## src/rtl/store_buffer_if.sv

```systemverilog
`default_nettype none
// ============================================================================
// Module   : store_buffer_if
// Purpose  : Core-side store/load handshake and data-memory port bundle
//            for the store buffer.
// Revision : 1.0 - initial release
// ============================================================================
interface store_buffer_if #(
  parameter int AW = 16
);
  // Core store channel
  logic          StoreValid;
  logic [AW-1:0] StoreAddr;
  logic [15:0]   StoreData;
  logic          StoreReady;
  // Core load channel
  logic          LoadValid;
  logic [AW-1:0] LoadAddr;
  logic [15:0]   LoadData;
  logic          LoadStall;
  // Data-memory port
  logic [AW-1:0] MemAddress;
  logic [15:0]   MemWriteData;
  logic          MemWrite;
  logic          MemRead;
  logic [15:0]   MemReadData;
  // Status
  logic          Empty;

  // Core and memory model side
  modport master (
    output StoreValid, StoreAddr, StoreData, LoadValid, LoadAddr, MemReadData,
    input  StoreReady, LoadData, LoadStall, MemAddress, MemWriteData,
           MemWrite, MemRead, Empty
  );

  // Store buffer side
  modport slave (
    input  StoreValid, StoreAddr, StoreData, LoadValid, LoadAddr, MemReadData,
    output StoreReady, LoadData, LoadStall, MemAddress, MemWriteData,
           MemWrite, MemRead, Empty
  );
endinterface
`default_nettype wire

```

## src/rtl/store_buffer.sv

```systemverilog
`default_nettype none
// ============================================================================
// Module   : store_buffer
// Purpose  : Circular store buffer with load forwarding. Halfword stores are
//            queued and drained to data memory in order; loads that miss the
//            buffer take the memory port first, exact matches are forwarded
//            from the youngest entry, and partial overlaps stall the load
//            until the overlapping entry has drained.
// Revision : 1.0 - initial release
// ============================================================================
module store_buffer #(
  parameter int DEPTH = 4,
  parameter int AW    = 16
) (
  input  wire logic     Clock,
  input  wire logic     ResetN,
  store_buffer_if.slave bus
);

  localparam int PW = $clog2(DEPTH);

  logic [AW-1:0] r_addr [DEPTH];
  logic [15:0]   r_data [DEPTH];
  logic [PW-1:0] r_wr_ptr;
  logic [PW-1:0] r_rd_ptr;
  logic [PW:0]   r_count;

  logic          w_store_acc;
  logic          w_partial;
  logic          w_full;
  logic [15:0]   w_fwd_data;
  logic [PW-1:0] w_idx;
  logic [AW-1:0] w_load_p1;
  logic          w_stall;
  logic          w_fwd;
  logic          w_miss;
  logic          w_drain;

  assign w_load_p1 = bus.LoadAddr + AW'(1);

  // Scan valid entries oldest to youngest; the last full match wins, so the
  // forwarded data is always the youngest store to that address.
  always_comb begin
    w_partial  = 1'b0;
    w_full     = 1'b0;
    w_fwd_data = '0;
    w_idx      = '0;
    for (int i = 0; i < DEPTH; i++) begin
      w_idx = r_rd_ptr + PW'(i);
      if (i < int'(r_count)) begin
        if (r_addr[w_idx] == bus.LoadAddr) begin
          w_full     = 1'b1;
          w_fwd_data = r_data[w_idx];
        end
        if ((r_addr[w_idx] == w_load_p1) ||
            ((r_addr[w_idx] + AW'(1)) == bus.LoadAddr)) begin
          w_partial = 1'b1;
        end
      end
    end
  end

  // A partial overlap outranks a full match: the load cannot be assembled
  // from one entry, so it waits until the overlapping stores reach memory.
  assign w_stall     = ResetN && bus.LoadValid && w_partial;
  assign w_fwd       = ResetN && bus.LoadValid && !w_partial && w_full;
  assign w_miss      = ResetN && bus.LoadValid && !w_partial && !w_full;
  assign w_drain     = ResetN && (r_count != '0) && !w_miss;
  assign w_store_acc = bus.StoreValid && bus.StoreReady;

  assign bus.StoreReady = ResetN && (r_count < (PW+1)'(DEPTH));
  assign bus.LoadStall  = w_stall;
  assign bus.Empty      = !ResetN || (r_count == '0);

  // Memory port arbitration: a missing load owns the port, otherwise the head
  // entry drains; forwarded data rides alongside a drain.
  always_comb begin
    bus.MemAddress   = '0;
    bus.MemWriteData = '0;
    bus.MemWrite     = 1'b0;
    bus.MemRead      = 1'b0;
    bus.LoadData     = '0;
    if (w_miss) begin
      bus.MemAddress = bus.LoadAddr;
      bus.MemRead    = 1'b1;
      bus.LoadData   = bus.MemReadData;
    end else if (w_drain) begin
      bus.MemAddress   = r_addr[r_rd_ptr];
      bus.MemWriteData = r_data[r_rd_ptr];
      bus.MemWrite     = 1'b1;
    end
    if (w_fwd) begin
      bus.LoadData = w_fwd_data;
    end
  end

  // Pointer and occupancy update; reset discards all buffered stores.
  always_ff @(posedge Clock) begin
    if (!ResetN) begin
      r_wr_ptr <= '0;
      r_rd_ptr <= '0;
      r_count  <= '0;
    end else begin
      if (w_store_acc) begin
        r_wr_ptr <= r_wr_ptr + PW'(1);
      end
      if (w_drain) begin
        r_rd_ptr <= r_rd_ptr + PW'(1);
      end
      case ({w_store_acc, w_drain})
        2'b10:   r_count <= r_count + (PW+1)'(1);
        2'b01:   r_count <= r_count - (PW+1)'(1);
        default: r_count <= r_count;
      endcase
    end
  end

  // Entry storage; contents are meaningful only while covered by r_count.
  always_ff @(posedge Clock) begin
    if (w_store_acc) begin
      r_addr[r_wr_ptr] <= bus.StoreAddr;
      r_data[r_wr_ptr] <= bus.StoreData;
    end
  end

endmodule
`default_nettype wire

```

## src/flat_wrapper.sv

```systemverilog
// flat-port wrapper written by rule: the top's interface ports become plain ports
module store_buffer_flat 
#(
  parameter int DEPTH = 4,
  parameter int AW    = 16
)
  (Clock, ResetN, bus_StoreValid, bus_StoreAddr, bus_StoreData, bus_LoadValid, bus_LoadAddr, bus_MemReadData, bus_StoreReady, bus_LoadData, bus_LoadStall, bus_MemAddress, bus_MemWriteData, bus_MemWrite, bus_MemRead, bus_Empty);
  store_buffer_if #(.AW(AW)) bus_i ();
  input  wire logic Clock;
  input  wire logic ResetN;
  input wire logic [$bits(bus_i.StoreValid)-1:0] bus_StoreValid;
  input wire logic [$bits(bus_i.StoreAddr)-1:0] bus_StoreAddr;
  input wire logic [$bits(bus_i.StoreData)-1:0] bus_StoreData;
  input wire logic [$bits(bus_i.LoadValid)-1:0] bus_LoadValid;
  input wire logic [$bits(bus_i.LoadAddr)-1:0] bus_LoadAddr;
  input wire logic [$bits(bus_i.MemReadData)-1:0] bus_MemReadData;
  output wire logic [$bits(bus_i.StoreReady)-1:0] bus_StoreReady;
  output wire logic [$bits(bus_i.LoadData)-1:0] bus_LoadData;
  output wire logic [$bits(bus_i.LoadStall)-1:0] bus_LoadStall;
  output wire logic [$bits(bus_i.MemAddress)-1:0] bus_MemAddress;
  output wire logic [$bits(bus_i.MemWriteData)-1:0] bus_MemWriteData;
  output wire logic [$bits(bus_i.MemWrite)-1:0] bus_MemWrite;
  output wire logic [$bits(bus_i.MemRead)-1:0] bus_MemRead;
  output wire logic [$bits(bus_i.Empty)-1:0] bus_Empty;
  assign bus_i.StoreValid = bus_StoreValid;
  assign bus_i.StoreAddr = bus_StoreAddr;
  assign bus_i.StoreData = bus_StoreData;
  assign bus_i.LoadValid = bus_LoadValid;
  assign bus_i.LoadAddr = bus_LoadAddr;
  assign bus_i.MemReadData = bus_MemReadData;
  assign bus_StoreReady = bus_i.StoreReady;
  assign bus_LoadData = bus_i.LoadData;
  assign bus_LoadStall = bus_i.LoadStall;
  assign bus_MemAddress = bus_i.MemAddress;
  assign bus_MemWriteData = bus_i.MemWriteData;
  assign bus_MemWrite = bus_i.MemWrite;
  assign bus_MemRead = bus_i.MemRead;
  assign bus_Empty = bus_i.Empty;
  store_buffer #(.DEPTH(DEPTH), .AW(AW)) u_core (.Clock(Clock), .ResetN(ResetN), .bus(bus_i));
endmodule
```

## config.mk

```make
export PLATFORM = asap7
export DESIGN_NAME = store_buffer_flat
export DESIGN_NICKNAME = d
export VERILOG_FILES = /design/src/rtl/store_buffer_if.sv /design/src/rtl/store_buffer.sv /design/src/flat_wrapper.sv
export SDC_FILE = /design/constraint.sdc
export NUM_CORES = 1
export LEC_CHECK = 0
export BUFFER_PORTS_ARGS = -buffer_cell BUFx2_ASAP7_75t_R
export CAP_MARGIN = 0
export CORE_MARGIN = 0.5
export CORE_UTILIZATION = 40
export CORNER = BC
export CTS_BUF_LIST = BUFx2_ASAP7_75t_R
export CTS_CLUSTER_SIZE = 24
export DETAILED_ROUTE_END_ITERATION = 16
export PLACE_DENSITY = 0.67
export SYNTH_ARGS = -nofsm -noshare
export SYNTH_HDL_FRONTEND = slang
export SYNTH_SLANG_ARGS = --single-unit
```

## constraint.sdc

```tcl
# times in ps, capacitances in fF
create_clock -name Clock -period 500 [get_ports Clock]
set_input_delay 50 -clock Clock [delete_from_list [all_inputs] [get_ports Clock]]
set_output_delay 50 -clock Clock [all_outputs]
set_load 5 [all_outputs]
```

# Yosys cells after proc, flatten, opt, wreduce, memory -nomap -nowiden
# Memory sizes are Yosys's and may differ from the RTL's. A register that Yosys moved wholly into a read port is not among the register bits.
# Cells that the tools add are included.
[word_totals] mem_count=2 mem_bits_rw=128 out_inout_bits=53 elab_cells=96 reg_bits=7
[mem_list] memory="u_core.r_addr" depth=4 word_bits=16 read_ports=4 rd_ports_with_merged_regs=1 write_ports=1 line="store_buffer.sv:22" source="logic [AW-1:0] r_addr [DEPTH];"
[mem_list] memory="u_core.r_data" depth=4 word_bits=16 read_ports=4 rd_ports_with_merged_regs=1 write_ports=1 line="store_buffer.sv:23" source="logic [15:0] r_data [DEPTH];"
[op_classes] reduce_logical=21 n_addsub=11 magnitude_cmp=5 n_eq_ne=14 n_mux=40
[op_table] operator="2-to-1 mux 16 bit" n=14
[op_table] operator="== test 16 bit" n=12
[op_table] operator="adder 16 x 1 -> 16 bit, second input constant" n=5
[op_table] operator="2-to-1 mux 1 bit" n=21
[op_table] operator="logical AND 1 bit" n=9
[op_table] operator="2-to-1 mux 2 bit" n=4
[op_table] operator="< comparator 1 x 3 -> 1 bit, first input constant" n=2
[op_table] operator="< comparator 2 x 3 -> 1 bit, first input constant" n=2
[op_table] operator="case mux 3 bit (2 select lines)" n=1
[op_table] operator="logical OR 1 bit" n=5
[op_table] operator="adder 2 x 1 -> 2 bit, second input constant" n=2
[op_table] operator="adder 2 bit, second input constant" n=2
[op_table] operator="zero test 1 bit" n=4
[op_table] operator="adder 3 x 1 -> 3 bit, second input constant" n=1
[op_table] operator="zero test 3 bit" n=1
[op_table] operator="< comparator 3 bit, second input constant" n=1
[op_table] operator="nonzero test 3 bit" n=1
[op_table] operator="subtractor 3 x 1 -> 3 bit, second input constant" n=1
[op_table] operator="== test 2 x 1 -> 1 bit, second input constant" n=1
[op_table] operator="== test 2 bit, second input constant" n=1
[op_table] operator="nonzero test 2 bit" n=1

# Depth between registers and ports, before layout
[logic_depth] word_depth=18 mapped_depth=18 ltp_nobuf=12

# Least setup slack after synthesis
# OpenSTA, ideal clock, no wires.
[synth_timing] path_kind="in2out" from="in bus_LoadAddr[1]" to="out bus_MemWriteData[10]" stages=16 path_buffers=4 setup_slack_ps=51.5 t_arrival_ps=398.5 path_cell_list="BUFx2 AND5x2 AND3x1 BUFx2 AND3x1 NAND2x1 OA21x2 OR5x1 OR5x1 OA31x2 AO221x2 AO21x1 BUFx6f INVx5 BUFx12f OA21x2"
[synth_via] elab_chain_cells=18 word_cells_on_any_way=41
[synth_lines] item="from (decl)" line="flat_wrapper.sv:15" source="input wire logic [$bits(bus_i.LoadAddr)-1:0] bus_LoadAddr;"
[synth_lines] item="adder 16 x 1 -> 16 bit" line="store_buffer.sv:39" source="assign w_load_p1 = bus.LoadAddr + AW'(1);"
[synth_lines] item="== test 16 bit" line="store_buffer.sv:55" source="if ((r_addr[w_idx] == w_load_p1) ||"
[synth_lines] item="logical OR 1 bit" line="store_buffer.sv:55"
[synth_lines] item="2-to-1 mux 1 bit" line="store_buffer.sv:55"
[synth_lines] item="2-to-1 mux 1 bit" line="store_buffer.sv:50" source="if (i < int'(r_count)) begin"
[synth_lines] item="2-to-1 mux 1 bit" line="store_buffer.sv:55"
[synth_lines] item="2-to-1 mux 1 bit" line="store_buffer.sv:50"
[synth_lines] item="2-to-1 mux 1 bit" line="store_buffer.sv:55"
[synth_lines] item="[2 not listed]"
[synth_lines] item="2-to-1 mux 1 bit" line="store_buffer.sv:50"
[synth_lines] item="zero test 1 bit" line="store_buffer.sv:67" source="assign w_miss = ResetN && bus.LoadValid && !w_partial && !w_full;"
[synth_lines] item="logical AND 1 bit" line="store_buffer.sv:67"
[synth_lines] item="logical AND 1 bit *" line="store_buffer.sv:67"
[synth_lines] item="zero test 1 bit" line="store_buffer.sv:68" source="assign w_drain = ResetN && (r_count != '0) && !w_miss;"
[synth_lines] item="logical AND 1 bit" line="store_buffer.sv:68"
[synth_lines] item="2-to-1 mux 16 bit" line="store_buffer.sv:87" source="end else if (w_drain) begin"
[synth_lines] item="2-to-1 mux 16 bit *" line="store_buffer.sv:83" source="if (w_miss) begin"
[synth_lines] item="to (decl)" line="flat_wrapper.sv:21" source="output wire logic [$bits(bus_i.MemWriteData)-1:0] bus_MemWriteData;"
# Mark *: on every way between the ends. The rest lies on a longest branch, timed or not.

# Worst setup path in the final report
[layout_timing] from="reg u_core.r_rd_ptr[0]" to="out bus_MemAddress[9]"
[layout_via] elab_chain_cells=18 word_cells_on_any_way=39
[layout_lines] item="from (decl)" line="store_buffer.sv:25" source="logic [PW-1:0] r_rd_ptr;"
[layout_lines] item="from (signal assigned)" line="store_buffer.sv:108" source="r_rd_ptr <= r_rd_ptr + PW'(1);"
[layout_lines] item="adder 2 x 1 -> 2 bit" line="store_buffer.sv:49" source="w_idx = r_rd_ptr + PW'(i);"
[layout_lines] item="memory read (4 x 16 bit) *"
[layout_lines] item="adder 16 x 1 -> 16 bit" line="store_buffer.sv:56" source="((r_addr[w_idx] + AW'(1)) == bus.LoadAddr)) begin"
[layout_lines] item="== test 16 bit" line="store_buffer.sv:56"
[layout_lines] item="logical OR 1 bit" line="store_buffer.sv:55"
[layout_lines] item="2-to-1 mux 1 bit" line="store_buffer.sv:55"
[layout_lines] item="2-to-1 mux 1 bit" line="store_buffer.sv:50"
[layout_lines] item="2-to-1 mux 1 bit" line="store_buffer.sv:55"
[layout_lines] item="[2 not listed]"
[layout_lines] item="2-to-1 mux 1 bit" line="store_buffer.sv:50"
[layout_lines] item="zero test 1 bit" line="store_buffer.sv:67"
[layout_lines] item="logical AND 1 bit" line="store_buffer.sv:67"
[layout_lines] item="logical AND 1 bit *" line="store_buffer.sv:67"
[layout_lines] item="zero test 1 bit" line="store_buffer.sv:68"
[layout_lines] item="logical AND 1 bit" line="store_buffer.sv:68"
[layout_lines] item="2-to-1 mux 16 bit" line="store_buffer.sv:87"
[layout_lines] item="2-to-1 mux 16 bit *" line="store_buffer.sv:83"
[layout_lines] item="to (decl)" line="flat_wrapper.sv:20" source="output wire logic [$bits(bus_i.MemAddress)-1:0] bus_MemAddress;"
# Marked as above.

==> run_results.csv <==
group,metric,value,unit
placed_design,dp_hpwl,5080,µm
clock_network,cts_tree,"done",
critical_path,critical_path_buf_inv_count,7,
sta,final.setup_skew,7.95,ps
synthesis,synth_area,230,µm²
clock_network,cts_num_sinks,137,
synthesis,synth_area_per_cell,0.115,µm²
floorplan,design.die.area,624,µm²
outcome,status,"finished with violations",
critical_path,max_stage_delay,60,ps
layout,fin_nets,2209,
clock_network,insertion_delay,68,ps
synthesis,ys.flop_type,"DFFHQNx1",
placed_design,gp_congestion,0.642,
synthesis,ys_seq_area_share,17.4,%
synthesis,async_reset_ff_share,0,%
layout,synthToLayoutAreaGrowth,11.3,%
clock_network,cts_made_buffers,17,
sta,fin_crit_sh,108,%
floorplan,initial_core_util,40.5,%
critical_path,timing.rr.start,"u_core.r_rd_ptr[0]$_SDFFE_PN0P_",
sta,fin_crit,540,ps
critical_path,critical_path.startpoint_type,"flop",
layout,final_common_cell,"NAND2x1",
critical_path,critPathMaxFanout,8,
global_route,grt_usage,12.4,%
global_route,grt-ovfl-total,0,
clock_network,clockBufferDepth,2,
critical_path,arrival,490,ps
clock_network,clk_pin_slew_worst_paths,34,ps
global_route,grt_pass1_wl,9590,µm
placed_design,pre_cts_ws,20.2,ps
detailed_routing,postRouteAntennaNets,0,
synthesis,ys_warn_count,1,
synthesis,synth_nets,2071,
critical_path,cpMostUsedCell,"BUFx6f",
job,drv_cap,0,
floorplan,die_height,25.0,µm
detailed_routing,drt_iter0_drc,425,
clock_network,root_buffer,"BUFx2",
detailed_routing,totalWireLength,6570,µm
floorplan,row_count,88,
layout,postLayoutCoreUtil,45.1,%
pwr,leakagePower,185,nW
sta,slew_viol_final,0,
global_route,grt_max_degree,113,
sta,rsz0062_at_grt,"true",
floorplan,core_region_area,568,µm²
detailed_routing,viasPerCell,8.38,
critical_path,cp-end-kind,"output pin",
critical_path,critical_path.cell_chain,"BUFx6f -> BUFx12f -> BUFx6f -> NAND2x2 -> OA211x2 -> OA222x2 -> BUFx6f -> OA21x2 -> XOR2x2 -> OR3x1 -> OR5x1 -> OA21x2 -> AO221x2 -> AND2x6 -> BUFx6f -> BUFx6f -> NOR3x1 -> AO21x1 -> BUFx3",
pwr,power,3.47,mW
sta,slew_headroom,16.6,%
detailed_routing,wire_per_inst,2.82,µm
critical_path,path_delay_family,"compound AO/OA/AOI/OAI gates",
floorplan,fp.dieW,25.0,µm
pwr,ir_worst_vdd,3310,µV
sta,fmax,1.85,GHz
min_path,hp-class,"input pin to flop",
critical_path,critical_path_class,"flop to output pin",
placed_design,port_buffers,120,
floorplan,io_pins,121,
sta,setup_viol,51,
synthesis,ys_types,49,
layout,num_antenna_cells,0,
outcome,failed_checks,"negative setup slack",
critical_path,required,450,ps
detailed_routing,drt_first_pass_iters,6,
clock_network,cts.htree.levels,4,
critical_path,crit_start,"u_core.r_rd_ptr[0]$_SDFFE_PN0P_",
synthesis,syn_inst,2003,
detailed_routing,vias,19500,
synthesis,ys_ff_latch,137,
layout,final_cell_mix,"237 x NAND2x1, 235 x AO21x1, 198 x OA211x2",
min_path,hold_start,"ResetN",
pwr,powerDensity,13600,nW/µm²
sta,setup_slack,-40.4,ps
global_route,first_global_vias,17000,
sta,worst_slew_pin_slew,267,ps
layout,drive_gt1_share,45.3,%
critical_path,critPathSlowestCell,"DFFHQNx3",
sta,finalHoldViolations,0,
detailed_routing,remaining_drc_errors,0,
worst register-to-register path: cells and delay by family (launching register included):
family                    cells  stage delay (ps)
xor gates and xnor gates      1               19
buffers and inverters         5               95
DFF                           1               60
AOI/OAI and AO/OA             6              146
and+or+nand+nor               5              100
cells by family after synthesis:
kind of cell    count (synthesis)  synth area share [%]
compound gates                710                  36.2
flops                         137                  17.4
simple gates                  752                  30.6
xor+xnor                      105                  7.35
buf+inv                       299                  8.48
worst paths after layout:
kind	cells after the start	end	slack, ps
worst max-delay path	19	bus_MemAddress[9]	-40
worst min-delay path	2	u_core.r_wr_ptr[1]$_SDFFE_PN0P_	7
worst max register to register	17	flop	65
worst min register to register	2	u_core.r_data[3][5]$_DFFE_PP_	53
what timing repair did:
action / CTS / global route
hold endpoints to repair: 88 / 7
hold buffers: 30 / 3
pin swaps: 50 / 16
gates resized for setup: 162 / 22
setup buffers: 31 / 9
setup endpoints to repair: 51 / 51
cloned: 10 / 1
final cells by class:
| cell class | count | area, µm² |
|---|---|---|
| clock inverter | 15 | 2.92 |
| sequential | 137 | 40.0 |
| fill | 2796 | 312 |
| timing repair buffer | 281 | 28.7 |
| inverter | 134 | 6.02 |
| clock buffer | 17 | 1.24 |
| multi-input combinational | 1570 | 172 |
| tap | 176 | 5.13 |
sequential cells by signal (all words and copies together), names as in the netlist, named ones only:
signal,cells
u_core.r_addr,64
u_core.r_data,64
u_core.r_count,3
u_core.r_rd_ptr,2
u_core.r_wr_ptr,2
synth_stat cells (4+ instances only):
| master | n | area [µm²] |
|---|---|---|
| AND4x1 | 29 | 2.96 |
| OR4x1 | 26 | 2.65 |
| AND3x1 | 44 | 3.85 |
| AOI211x1 | 15 | 2.62 |
| XNOR2x2 | 85 | 13.6 |
| BUFx2 | 136 | 9.91 |
| OR3x1 | 55 | 4.81 |
| INVx1 | 131 | 5.73 |
| OA31x2 | 6 | 1.31 |
| NOR2x1 | 138 | 12.1 |
| OA21x2 | 96 | 9.80 |
| AND2x2 | 111 | 9.71 |
| XOR2x2 | 16 | 2.57 |
| OA222x2 | 7 | 1.22 |
| OR2x2 | 46 | 4.02 |
| DFFHQNx1 | 137 | 39.9 |
| OR5x1 | 20 | 2.33 |
| NOR3x1 | 14 | 2.25 |
| NAND2x1 | 240 | 21.0 |
| AO22x1 | 21 | 2.76 |
| AND5x1 | 4 | 0.467 |
| AO211x2 | 48 | 11.2 |
| OAI21x1 | 22 | 2.57 |
| AO32x1 | 7 | 0.816 |
| AOI21x1 | 23 | 2.68 |
| NAND3x1 | 19 | 3.05 |
| BUFx3 | 15 | 1.31 |
| AO21x1 | 240 | 21.0 |
| AO221x1 | 9 | 1.31 |
| OA211x2 | 198 | 23.1 |
| AOI22x1 | 7 | 1.02 |
| BUFx6f | 8 | 1.17 |
metrics by stage:
step	area (µm²)	TNS, ps	hold WS, ps	instances
global placement	239	0	50.7	2214
floorplan	230	0	48.3	2003
detailed placement	239	0	51.0	2214
CTS	254	-1706	1.20	2317
finish	256	-1767	6.98	2330
global route	256	-2589	0.318	2330
routing by layer:
layer	track usage, %	wire length [µm]	vias up
M1	-	-	7398
M2	30.5	2570	10600
M3	23.4	3020	1368
M4	4.57	861	122
M5	2.18	118	0
M6	0	0	0
M7	0	0	-
power by group:
group	internal [mW]	total, mW	switching, mW
registers	0.591	0.758	0.167
clock network	0.0757	0.270	0.194
logic	1.26	2.44	1.19
total	1.92	3.47	1.55
Note: power is estimated with default switching activity, not from simulation.
